**src/rtl/ram_master_ctrl.sv**
```systemverilog
// Initiator-side controller for a synchronous RAM with a csn/rwn port.
// Single-beat writes, wrapping read bursts, one-cycle registered-read latency absorbed.
//
// state | meaning
// IDLE  | ready for a request, RAM deselected
// WRITE | write cycle presented to RAM, commits on the next edge
// READ  | one read address issued per cycle, beat counter counts down
// DRAIN | last read address sampled, waiting for the final beat
module ram_master_ctrl #(
  parameter int ADDR_W = 4,
  parameter int DATA_W = 4
) (
  input  logic              clk,
  input  logic              reset_n,
  input  logic              req_valid,
  output logic              req_ready,
  input  logic              req_write,
  input  logic [ADDR_W-1:0] req_addr,
  input  logic [DATA_W-1:0] req_wdata,
  input  logic [ADDR_W-1:0] req_len,
  output logic              rsp_valid,
  output logic [DATA_W-1:0] rsp_data,
  output logic              rsp_last,
  output logic              wr_done,
  output logic              busy,
  output logic [ADDR_W-1:0] ram_addr,
  output logic [DATA_W-1:0] ram_datain,
  output logic              ram_csn,
  output logic              ram_rwn,
  input  logic [DATA_W-1:0] ram_dataout
);

  typedef enum logic [1:0] {IDLE, WRITE, READ, DRAIN} state_e;

  state_e              state_q;
  logic [ADDR_W-1:0]   cnt_q;
  logic                inflight_q;
  logic [ADDR_W-1:0]   ram_addr_q;
  logic [DATA_W-1:0]   ram_datain_q;
  logic                ram_csn_q;
  logic                ram_rwn_q;
  logic                rsp_valid_q;
  logic [DATA_W-1:0]   rsp_data_q;
  logic                rsp_last_q;
  logic                wr_done_q;

  assign req_ready  = (state_q == IDLE);
  assign busy       = (state_q != IDLE);
  assign ram_addr   = ram_addr_q;
  assign ram_datain = ram_datain_q;
  assign ram_csn    = ram_csn_q;
  assign ram_rwn    = ram_rwn_q;
  assign rsp_valid  = rsp_valid_q;
  assign rsp_data   = rsp_data_q;
  assign rsp_last   = rsp_last_q;
  assign wr_done    = wr_done_q;

  always_ff @(posedge clk or negedge reset_n) begin
    if (!reset_n) begin
      state_q      <= IDLE;
      cnt_q        <= '0;
      inflight_q   <= 1'b0;
      ram_addr_q   <= '0;
      ram_datain_q <= '0;
      ram_csn_q    <= 1'b1;
      ram_rwn_q    <= 1'b1;
      rsp_valid_q  <= 1'b0;
      rsp_data_q   <= '0;
      rsp_last_q   <= 1'b0;
      wr_done_q    <= 1'b0;
    end else begin
      // The RAM returns data one cycle after it samples a read, so the
      // beat pipeline trails the READ state by exactly one edge.
      inflight_q  <= (state_q == READ);
      rsp_valid_q <= inflight_q;
      rsp_last_q  <= inflight_q && (state_q == DRAIN);
      if (inflight_q) rsp_data_q <= ram_dataout;
      wr_done_q <= 1'b0;

      case (state_q)
        IDLE: begin
          if (req_valid) begin
            ram_addr_q <= req_addr;
            ram_csn_q  <= 1'b0;
            if (req_write) begin
              ram_datain_q <= req_wdata;
              ram_rwn_q    <= 1'b0;
              state_q      <= WRITE;
            end else begin
              ram_rwn_q <= 1'b1;
              cnt_q     <= req_len;
              state_q   <= READ;
            end
          end
        end
        WRITE: begin
          ram_csn_q <= 1'b1;
          ram_rwn_q <= 1'b1;
          wr_done_q <= 1'b1;
          state_q   <= IDLE;
        end
        READ: begin
          if (cnt_q != '0) begin
            ram_addr_q <= ram_addr_q + ADDR_W'(1);
            cnt_q      <= cnt_q - ADDR_W'(1);
          end else begin
            ram_csn_q <= 1'b1;
            state_q   <= DRAIN;
          end
        end
        DRAIN: begin
          state_q <= IDLE;
        end
        default: begin
          ram_csn_q <= 1'b1;
          ram_rwn_q <= 1'b1;
          state_q   <= IDLE;
        end
      endcase
    end
  end

endmodule
```
**config.mk**
```make
export PLATFORM = ihp-sg13g2
export DESIGN_NAME = ram_master_ctrl
export DESIGN_NICKNAME = d
export VERILOG_FILES = /design/src/rtl/ram_master_ctrl.sv
export SDC_FILE = /design/constraint.sdc
export NUM_CORES = 1
export LEC_CHECK = 0
export BUFFER_PORTS_ARGS = -buffer_cell sg13g2_buf_2
export CAP_MARGIN = 15
export CORE_MARGIN = 17
export CORE_UTILIZATION = 40
export CTS_CLUSTER_SIZE = 6
export DETAILED_ROUTE_END_ITERATION = 10
export PLACE_DENSITY = 0.63
export SYNTH_ARGS = -nofsm -noshare
export SYNTH_HDL_FRONTEND = slang
export SYNTH_SLANG_ARGS = --single-unit
```
**constraint.sdc**
```tcl
create_clock -name clk -period 2.2 [get_ports clk]
set_clock_uncertainty 0.15 [all_clocks]
set_input_delay 0.44 -clock clk [delete_from_list [all_inputs] [get_ports clk]]
set_output_delay 0.44 -clock clk [all_outputs]
set_load 0.01 [all_outputs]
```
==> results of run 1 <==
[Yosys cell counts (3+ instances only)]
cell	instances
a21o_1	3
inv_1	12
o21ai_1	14
nor2_1	9
nand2_1	3
or2_1	4
dfrbpq_1	24
a22oi_1	6
a21oi_1	3
mux2_1	8
nor3_1	3
nand2b_1	3
buf_1	3
[cells by family (layout without fill, tap and decap cells)]
| group | count (synthesis) | count (layout) | share of synthesized area |
|---|---|---|---|
| compound gates | 28 | 28 | 0.1386 |
| xor+xnor | 1 | 1 | 0.007024 |
| buf+inv | 17 | 62 | 0.06498 |
| flops | 24 | 24 | 0.5690 |
| mux | 8 | 8 | 0.07024 |
| simple gates | 34 | 34 | 0.1501 |
[where the power goes]
group          switching, W  internal (W)
Clock             0.0000928     0.0000839
Sequential        0.0000992      0.000875
Combinational      0.000289      0.000274
[worst max path at each step]
stage                      endpoint  slack [ns]
2_1_floorplan  cnt_q[2]$_DFFE_PN0P_        0.98
3_3_place_gp   cnt_q[2]$_DFFE_PN0P_        0.81
3_5_place_dp   cnt_q[2]$_DFFE_PN0P_        0.75
4_1_cts        cnt_q[2]$_DFFE_PN0P_        0.72
5_1_grt        cnt_q[2]$_DFFE_PN0P_        0.58
6_report       cnt_q[2]$_DFFE_PN0P_        0.73
[flip-flops by register name (all words and copies together), names as in the netlist]
name        cells
ram_csn         1
state_q         2
rsp_valid       1
cnt_q           4
ram_datain      4
ram_addr        4
ram_rwn         1
wr_done         1
rsp_last        1
rsp_data        4
inflight_q      1
[metrics by stage]
| step | area (µm²) | setup slack [ns] | std cells | hold WS (ns) | utilization |
|---|---|---|---|---|---|
| 2_1_floorplan | 2067 | 0.9842 | 112 | 0.1089 | - |
| 3_3_place_gp | 2393 | 0.8103 | 152 | 0.1428 | 0.4918 |
| 3_5_place_dp | 2393 | 0.7473 | 152 | 0.1471 | 0.4918 |
| 4_1_cts | 2466 | 0.7212 | 157 | 0.1599 | 0.5067 |
| 5_1_grt | 2466 | 0.5806 | 157 | 0.1746 | 0.5067 |
| 6_report | 2466 | 0.7261 | 157 | 0.1547 | 0.5067 |
[worst max-delay path: cells and delay by family (launching register included)]
family,cells,cell delay (ns)
AO/OA/AOI/OAI,2,0.35
buffers and inverters,1,0.19
flip-flops,1,0.27
AND/OR/NAND/NOR,2,0.39
[routing by layer]
layer,global-route usage,vias up,share of wire
Metal5,0,-,0
Metal3,0.08013,10,0.46
Metal2,0.1336,440,0.53
Metal4,0,0,0.010
Metal1,-,495,-
[cell type report]
cell class | instances | area, µm² | area share
sequential | 24 | 1176 | 0.4768
multi-input combinational | 71 | 756.6 | 0.3068
timing repair buffer | 45 | 395.5 | 0.1604
clock buffer | 5 | 72.58 | 0.02943
inverter | 12 | 65.32 | 0.02649
==> results.md, run 1 <==
Run status:
- The run finished with clean final reports.

Worst setup path:
- For this run, the slowest stage of the critical path takes 0.27 ns.
- Walking the worst path, the cells encountered are nand2b_1, inv_1, a22oi_1, or2_1, a221oi_1.
- The arrival time of the worst setup path is 1.38 ns.
- The sort of element at the end of the critical path is a register.
- The kind of launch point of the worst setup path is a register.
- The startpoint of the most critical setup path is state_q[1]$_DFFE_PN0P_.
- The reg-to-reg critical path startpoint is state_q[1]$_DFFE_PN0P_.
- The critical-path cell with the highest stage delay is dfrbpq_1.
- The worst register-to-register path ends at cnt_q[2]$_DFFE_PN0P_.
- The critical path start-end classification is register to register.
- STA puts the critical path data required time at 2.11 ns.
- In this run the worst path has a maximum fanout of 8.
- The setup check on the worst reg-to-reg path leaves a slack of 0.73 ns.
- Measured in cells, the most critical reg-to-reg path has a length of 5.

Floorplanning:
- For this design the top-level I/O count stands at 39.
- The initial utilization of the core area, before any placement, comes to 0.4247.
- The row count is 18.
- The core region is 0.004866 mm².
- The floorplan step defined a die boundary enclosing 0.01121 mm².
- The die is 105.9 µm tall.
- The die is 105.9 µm wide.
- The tap cell count is 0.

Min path:
- The worst hold path depth is 2.
- The tightest min-delay check is of the register to register type.
- The hold path startpoint is ram_addr[2]$_DFFE_PN0P_.
- The worst hold path terminates at ram_addr[2]$_DFFE_PN0P_.

Drt:
- The first routing iteration left 59 violations.
- The number of nets still failing antenna checks after routing is 0.
- For this block, wires on Metal2 add up to 2073 µm.
- The via-per-instance ratio is 6.019.
- Summed over all nets, wire length on Metal3 after detailed routing comes to 1819 µm.
- The routed wire length on Metal4 is 40 µm.
- After detailed routing, the total wire length is 3933 µm.
- The first detailed-routing pass ran for 4 iterations.
- For this run, design rule violations remaining after detail routing come to 0.
- The total via count after detailed routing is 945.
- After detailed routing, the average wire length per cell comes to 25.05 µm.

Synthesis:
- Ranked by total cell area, the synthesized netlist is headed by dfrbpq_1 (57%), mux2_1 (7.0%), o21ai_1 (6.1%), inv_1 (3.2%), nor2_1 (3.2%).
- Counting every instance in the synthesized netlist gives 112.
- The number of register bits inferred by synthesis is 24.
- When the netlist entered floorplanning its net count stood at 132.
- The number of synthesis warnings is 1.
- For this run, the register share of the synthesized area comes to 0.5690.
- Each instance of the synthesized netlist takes up on average 18.45 µm².
- The number of distinct library cells after synthesis is 24.
- Of the post-synthesis cell area, the dominant cell type holds 0.5690.
- The synthesized design spends more area on one cell type than any other, namely dfrbpq_1.
- The cell area that synthesis handed to floorplanning was 0.002067 mm².
- For this run, the leading register cell type out of synthesis is dfrbpq_1.

Layout:
- After the last flow step, the layout net total stands at 179.
- Relative to the synthesized area, the layout overhead comes to 19.32%.
- Leaving out fill and tap cells, the most frequent cell in the layout is buf_2.
- The count of antenna diodes in the layout is 0.
- The layout filler cell count is 293.
- The fraction of layout cells with a size suffix above 1 is 0.2803.
- The library cells used most frequently in the layout, excluding fill and tap cells, are buf_2 (38), dfrbpq_1 (24), o21ai_1 (14).

Timing:
- The max-slew violation total from the final report came to 0.
- Measured against its own limit, the worst slew margin works out to 0.9034.
- The part of the cycle the worst path needs is 0.6699.
- For this run, the top clock speed supported by timing is 678.5 MHz.
- Subtracting the final worst setup slack from the clock period gives 1.474 ns.
- After routing, the total negative slack on setup checks comes to 0 ns.
- The slew at the pin with the worst max-slew slack is 0.2423 ns.
- The number of hold violations in the final report came to 0.
- The number of setup violations in the final report is 0.
- The number of max-fanout violations in the final report is 0.
- Setup repair after global routing left no endpoint under its margin.

Clock tree:
- The depth of the CTS H-tree is 2.
- The post-CTS clock slew at the launch and capture registers of the worst setup and hold paths is 0.05 ns.
- The tree built by TritonCTS fans out to 24 sinks.
- The post-cts resize count is 0.
- The TritonCTS clock tree is built.
- The number of buffers inserted during clock tree synthesis is 5.
- The number of buffers added for setup after CTS is 0.
- The buffer depth of the longest clock path is 2.
- The clock tree root buffer cell is buf_4.
- After clock tree synthesis, the flow added hold-fix buffers numbering 0.
- The later pin in the worst-skew pair is clocked with a latency of 0.19 ns.

Global routing:
- Global routing finished with a remaining overflow of 0.
- The combined global-route utilization of all metal layers is 0.05185.
- The first global-routing pass estimated 6127 µm of wire.
- The pin count of the biggest net entering global routing is 9.
- The via count of the first global-routing pass is 977.
- The number of antenna violations at the first check in global routing came to 0.

Power:
- Across the VDD grid, the largest voltage drop is 4.003 mV.
- The overall power is 0.001714 W.
- Summed over all cells, the static leakage comes to 161.1 nW.
- The power density over the cells is 695.3 mW/mm².

Placement:
- In this run the tool buffered the top-level ports with 38 buffer cells.
- The placer congestion estimate is 0.4589.
- Once detailed placement completed, the half-perimeter wirelength came to 3051 µm.

Run:
- The number of max-capacitance violations reported is 0.
No activity file was read; power rests on OpenSTA's default activity.
==> run 2, diff against run 1 <==
==> constraint.sdc (replaced) <==
create_clock -name clk -period 1.4 [get_ports clk]
set_clock_uncertainty 0.15 [all_clocks]
set_input_delay 0.28 -clock clk [delete_from_list [all_inputs] [get_ports clk]]
set_output_delay 0.28 -clock clk [all_outputs]
set_load 0.01 [all_outputs]
==> run 2 against run 1 <==
Net effect:
- sequential cell count did not move
- cell count rose by 2.5%
- utilization rose by 0.60 points
- combinational power rose by 62%
- die area did not move
- non-clock buffer count rose by 4
- setup slack got worse by 0.59 ns
- design area rose by 1.2%
- sequential share of layout area fell by 0.55 points
- critical path depth did not move
- total power rose by 58%
- clock power rose by 53%
==> results.md, run 2 (synthesis results as in run 1) <==
Timing:
- Summed over all failing endpoints, the final setup total negative slack is 0 ns.
- The peak clock frequency supported by timing is 792.6 MHz.
- In the finished design, the share of the clock period the worst path needs comes to 0.9012.
- The number of max-fanout violations in the final report came to 0.
- The number of setup violations in the final report is 0.
- At the pin with the least slew margin, the transition time is 0.2171 ns.
- The number of hold violations in the final report was 0.
- The clock period minus final worst setup slack is 1.262 ns.
- The max-slew violation total from the final report is 0.
- Setup repair after global routing left no endpoint under its margin.
- The worst slew margin relative to its limit is 0.9134.

Min path:
- The path category of the worst min-delay check is input port to register.

Worst setup path:
- The critical path goes through buf_1, nor2_2, buf_1, inv_1, buf_2.
- The worst setup path is captured at an output pin.
- On the critical path, the stage with the largest delay is an instance of dfrbpq_1.
- At the worst endpoint, the arrival time is 0.83 ns.
- The worst endpoint required time is 0.97 ns.
- The critical path contains buffers and inverters numbering 4 combined.
- The family with the most delay on the worst path is buffers and inverters.
- The top fanout value on the critical path is 8.
- The delay contributed by the slowest stage of the critical path is 0.18 ns.
- The kind of launch point of the worst setup path is a register.
- The most numerous cell on the critical path is buf_1.
- The critical path start-end classification is register to output pin.

Placement:
- The HPWL after detailed placement is 3079 µm.
- The placed instances occupy a cell area of 0.002408 mm².
- The placer congestion estimate is 0.4604.
- The number of port buffers is 38.
- The total instance count after detailed placement is 154.

Run:
- The tool flagged a number of max-cap violations equal to 0.

Global routing:
- Across every metal layer, demand over resource in global routing totals 0.05128.
- The pin count of the biggest net entering global routing is 9.
- The wire length of the first global-routing pass is 6127 µm.
- The total global routing overflow is 0.
- The number of antenna violations at the first check in global routing is 0.
- The via count of the first global-routing pass is 1024.

Floorplanning:
- The row count is 18.
- The die is 105.9 µm wide.
- The tap cell count is 0.
- The I/O pin count is 39.
- The overall die height is 105.9 µm.
- The floorplan step defined a die boundary enclosing 0.01121 mm².
- For this configuration, the core starts out at a cell density of 0.4247.
- The placeable core area is 0.004866 mm².

Drt:
- The first-pass iteration count of the detailed router is 4.
- Dividing the detail-routed wire length by the instance count gives 24.05 µm.
- The routed wire length on Metal4 is 151 µm.
- In the routed design, unresolved DRC markers number 0.
- The via-per-instance ratio is 6.056.
- For this block, the routed nets add up to 3872 µm of wire.
- The Metal3 wire length is 1854 µm.
- The number of DRC violations after detailed-routing iteration 0 is 78.
- The detail route stage leaves a number of antenna-violating nets equal to 0.
- The detailed-routing wirelength on Metal2 is 1866 µm.
- The total via count after detailed routing is 975.
- The highest routing layer actually used is Metal4.

Clock tree:
- TritonCTS built the clock tree.
- In this run, CTS created clock tree buffers numbering 5.
- The CTS sink count is 24.
- The post-CTS clock slew at the launch and capture registers of the worst setup and hold paths is 0.04 ns.
- The clock insertion delay at the later pin of the skew report is 0.19 ns.
- The buffer depth of the longest clock path is 2.
- The post-cts resize count is 0.
- The depth of the CTS H-tree is 2.
- The number of buffers added to fix hold violations after cts is 0.
- The clock tree root buffer cell is buf_4.
- The number of buffers added for setup after CTS is 0.

Power:
- For this design the static power due to leakage is 158.8 nW.
- The power density over the cells is 1087 mW/mm².
- VDD sags by at most 3.730 mV.

Layout:
- With fillers left out, the area of the finished cells amounts to 0.002495 mm².
- The repair_antennas step left the layout with diodes totalling 0.
- Measured on the finished design, the core utilization comes to 0.5127.
- The library cells used most frequently in the layout, excluding fill and tap cells, are buf_2 (38), dfrbpq_1 (24), o21ai_1 (14).
- In the final layout, the share of cells above drive strength 1 is 0.2733.
- The final cell count without fillers is 161.
- From synthesis to final layout, the design area changed by 20.72%.
- The net count of the finished layout is 183.
- The most common cell after layout, fill and taps aside is buf_2.

Run status:
- The flow ran to the end, and the final reports show no timing, DRC or antenna violations.
run 2: changes by cell type in the layout (fill, tap and decap cells not counted):
cell / before / now
buf_1: 7 / 11
run 2: final timing paths:
check                           cells past startpoint  slack, ns                 endpoint                   start
worst max-delay path                                5       0.14                     busy  state_q[0]$_DFFE_PN0P_
worst min-delay path                                3       0.12  ram_addr[0]$_DFFE_PN0P_             req_addr[0]
worst max register to register                      7       0.18     cnt_q[0]$_DFFE_PN0P_  state_q[0]$_DFFE_PN0P_
worst min register to register                      0       0.14      rsp_valid$_DFF_PN0_    inflight_q$_DFF_PN0_
max in group asynchronous                           2       0.64       rsp_last$_DFF_PN0_                 reset_n
min in group asynchronous                           1       0.17  ram_addr[3]$_DFFE_PN0P_                 reset_n
run 2: per-layer routing:
metal   track usage  up-vias
Metal5            0        -
Metal4            0        0
Metal3      0.08377       35
Metal2       0.1262      435
Metal1            -      505
run 2: cell type report:
class | count | area (µm²)
Clock buffer | 5 | 72.58
Fill cell | 290 | 2371
Inverter | 12 | 65.32
Multi-Input combinational cell | 71 | 756.6
Sequential cell | 24 | 1176
Timing Repair Buffer | 49 | 424.6
run 2: power by group:
part           internal, W  switching (W)
logic             0.000449       0.000465
clock network     0.000132       0.000139
registers          0.00138       0.000152
total              0.00196       0.000756
run 2: worst min-delay path: stages:
cell and delay [ns]:
buf_2 0.06, nand2_1 0.04, o21ai_1 0.05
run 2: per-stage QoR:
stage	hold WS (ns)	setup WS [ns]	power [W]
6_report	0.1186	0.1383	0.002712
2_1_floorplan	0.1089	0.3005	0.002117
3_5_place_dp	0.1474	0.1864	0.002452
3_3_place_gp	0.1433	0.2010	0.002431
4_1_cts	0.1091	0.04400	0.002729
5_1_grt	0.1174	0.03784	0.002894
==> run 3, diff against run 2 <==
--- a/config.mk
+++ b/config.mk
@@ -5,13 +5,13 @@
 export SDC_FILE = /design/constraint.sdc
 export NUM_CORES = 1
 export LEC_CHECK = 0
-export BUFFER_PORTS_ARGS = -buffer_cell sg13g2_buf_2
 export CAP_MARGIN = 15
 export CORE_MARGIN = 17
 export CORE_UTILIZATION = 40
 export CTS_CLUSTER_SIZE = 6
 export DETAILED_ROUTE_END_ITERATION = 10
-export PLACE_DENSITY = 0.63
+export DONT_BUFFER_PORTS = 1
+export PLACE_DENSITY = 0.54
 export SYNTH_ARGS = -nofsm -noshare
 export SYNTH_HDL_FRONTEND = slang
 export SYNTH_SLANG_ARGS = --single-unit
==> run 3 against run 2 <==
Net effect:
- sequential share of layout area is 8.1 points higher
- routed wire length is 7.7% lower
- combinational power is 29% lower
- setup slack better by 0.024 ns
- register-to-register slack hardly changed
- critical path depth is 2 lower
- sequential power is 5% higher
- cell count is 25% lower
- global-route usage is 0.51 points lower
- count of clock-buffer cells in the layout stayed put
- sequential cell count stayed put
==> results.md, run 3 (synthesis results as in run 1) <==
Worst setup path:
- The largest individual stage delay along the critical path comes from the cell dfrbpq_1.
- The arrival time of the worst setup path is 0.81 ns.
- The signal on the critical path passes through nor2_2, buf_1, inv_1.
- At the worst endpoint, the required time is 0.97 ns.
- The critical path crosses 3 cells after its start point.
- The most critical setup path has its endpoint at busy.
- The most critical setup path has its startpoint at state_q[1]$_DFFE_PN0P_.
- The critical path start-end classification is register to output pin.
- STA classifies the critical path startpoint as a register.
- The minimum setup slack among reg-to-reg paths is 0.17 ns.
- The sort of element at the end of the critical path is an output pin.
- The endpoint identified for the worst register-to-register timing path is cnt_q[2]$_DFFE_PN0P_.
- In this run the worst path has a maximum fanout of 8.
- The reg-to-reg critical path startpoint is state_q[1]$_DFFE_PN0P_.
- The number of cells on the worst reg-to-reg path is 5.
- The delay contributed by the slowest stage of the critical path is 0.25 ns.
- The total buffers and inverters traversed by the critical path is 2.
- The cell family contributing the most delay on the critical path is buffers and inverters.

Drt:
- The detailed-routing wirelength on Metal2 is 1963 µm.
- The routed wire length on Metal4 is 47 µm.
- The final layout contains routed wiring with a total length of 3574 µm.
- The highest routing layer actually used is Metal4.
- The average routed wire per standard cell is 29.78 µm.
- The number of nets still failing antenna checks after routing is 0.
- The Metal3 wire length is 1563 µm.
- The total via count after detailed routing is 775.
- For this run, design rule violations remaining after detail routing come to 0.
- The via-per-instance ratio is 6.458.
- The number of DRC violations after detailed-routing iteration 0 is 85.
- The first detailed-routing pass ran for 4 iterations.

Global routing:
- The pin count of the biggest net entering global routing is 25.
- The wire length of the first global-routing pass is 5356 µm.
- The number of antenna violations at the first check in global routing is 0.
- Global routing finished with a remaining overflow of 0.
- Across every metal layer, demand over resource in global routing totals 0.04617.
- The via count of the first global-routing pass was 801.

Placement:
- The total half-perimeter wirelength after legalization and detailed placement is 2711 µm.
- The number of port buffers is 0.
- After detailed placement, the design holds a cell count of 112.
- Prior to clock tree synthesis, the placed netlist has a worst setup slack of 0.1317 ns.
- Routability-driven placement finished with a final weighted congestion of 0.5266.

Floorplanning:
- The core region is 0.004866 mm².
- The I/O pin count is 39.
- In this run the horizontal extent of the chip is 105.9 µm.
- In this run the core area contains 18 standard-cell rows.
- In this run the vertical extent of the chip is 105.9 µm.
- During tapcell insertion the tool placed 0 well taps.
- The floorplan step defined a die boundary enclosing 0.01121 mm².
- The effective utilization at floorplan is 0.4247.

Power:
- The share of total power in sequential cells is 0.635.
- Across the VDD grid, the largest voltage drop is 7.792 mV.
- In this run the power spent charging and discharging nets is 0.0007018 W.
- The internal portion of the total power is 0.001818 W.
- The reported leakage power is 180.4 nW.
- The power density over the cells is 1184 mW/mm².
- The clock group share of total power is 0.108.
- The switching portion of total power is 0.2785.
- The share of power burned in combinational logic is 0.257.

Min path:
- The path category of the worst min-delay check is input port to asynchronous set/reset pin.

Layout:
- Across the whole layout, storage elements account for 0.001176 mm².
- Fill cells in the final layout number 291.
- After the last flow step, the layout net total stands at 142.
- The fraction of layout cells with a size suffix above 1 is 0.05000.
- The relative area change from synthesis to final layout is 2.985%.
- The multi-input combinational cell area is 756.6 µm².
- The number of antenna diodes in the final layout is 0.
- The final cell count without fillers is 120.
- In the layout the commonest cells are dfrbpq_1 (24), o21ai_1 (14), inv_1 (12).
- The library cell used most frequently in the layout, excluding fill and tap cells, is dfrbpq_1.

Timing:
- The number of setup violations in the final report is 0.
- Across all setup checks in the final design, the least slack found is 0.1623 ns.
- Measured against its own limit, the worst slew margin works out to 0.9107.
- Based on the critical path, the design can be clocked at up to 808.0 MHz.
- Setup repair after global routing left no endpoint under its margin.
- The number of max-fanout violations in the final report is 0.
- The number of hold violations in the final report was 0.
- The clock period minus final worst setup slack is 1.238 ns.
- At the pin with the least slew margin, the transition time is 0.2238 ns.
- Hold timing on the final database bottoms out at a slack of 0.03399 ns.
- The max-slew violation total from the final report is 0.
- Adding up every negative setup slack in the final design gives 0 ns.
- In the finished design, the share of the clock period the worst path needs comes to 0.8841.

Clock tree:
- The clock tree root buffer cell is buf_4.
- The depth of the CTS H-tree is 2.
- The TritonCTS clock tree is built.
- In this run, post-CTS repair resized a total of 0 instances.
- The CTS sink count is 24.
- Clock-pin slew was measured on the worst setup and hold paths at 0.05 ns.
- For the worst-skew pair, the clock arrives at the later sink with an insertion delay of 0.19 ns.
- The number of buffers inserted during clock tree synthesis is 5.
- The clock passes through at most 2 buffers.

Run:
- Across the run, the number of max-cap violations was 0.

Run status:
- The run finished with clean final reports.
==> run 3: changes by cell type in the layout (fill, tap and decap cells not counted), sizes merged <==
cell,change
buf,-41
==> run 3: per-layer routing <==
metal / GRT usage / vias to the layer above
Metal1: - / 423
Metal2: 0.1166 / 344
Metal3: 0.07318 / 8
Metal4: 0 / 0
Metal5: 0 / -
==> run 3: cell type report <==
class / instances / share of cell area
flip-flops and latches: 24 / 0.5524
clock buffers: 5 / 0.03410
inverters: 12 / 0.03069
multi-input cells: 71 / 0.3555
repair buffers: 8 / 0.02728
==> run 3: how the worst min path moves through the flow <==
stage	start	endpoint	slack, ns	depth (start not counted)
after floorplan	inflight_q$_DFF_PN0_	rsp_valid$_DFF_PN0_	0.11	0
after global placement	inflight_q$_DFF_PN0_	rsp_valid$_DFF_PN0_	0.15	0
after detailed placement	inflight_q$_DFF_PN0_	rsp_valid$_DFF_PN0_	0.15	0
after CTS	reset_n	ram_addr[1]$_DFFE_PN0P_	0.03	0
after global routing	reset_n	ram_addr[1]$_DFFE_PN0P_	0.02	0
final	reset_n	ram_addr[1]$_DFFE_PN0P_	0.03	0
==> run 3: worst register-to-register path: stages, from the launching register on <==
cell	delay [ns]
dfrbpq_1	0.27
nand2b_1	0.10
inv_1	0.14
a22oi_1	0.17
or2_1	0.14
a221oi_1	0.13
==> run 3: power groups by stage <==
stage | clock [W] | sequential [W] | combinational (W)
after floorplan | 0 | 0.00154 | 0.000575
after global placement | 0 | 0.00162 | 0.000620
after detailed placement | 0 | 0.00162 | 0.000633
after CTS | 0.000282 | 0.00161 | 0.000639
after global routing | 0.000302 | 0.00163 | 0.000744
final | 0.000272 | 0.00160 | 0.000648
==> run 3: repair_timing <==
action | 4_1_cts | 5_1_grt
hold endpoints to repair | 0 | 0
endpoints found under the setup margin | 0 | 1
hold buffers | 0 | 0
setup buffers | 0 | 3
==> run 3: stage by stage <==
stage          power (W)  instance area [µm²]  utilization
5_1_grt         0.002679                 2128       0.4374
3_5_place_dp    0.002256                 2034       0.4180
2_1_floorplan   0.002117                 2067            -
6_report        0.002519                 2128       0.4374
3_3_place_gp    0.002238                 2034       0.4180
4_1_cts         0.002532                 2107       0.4329
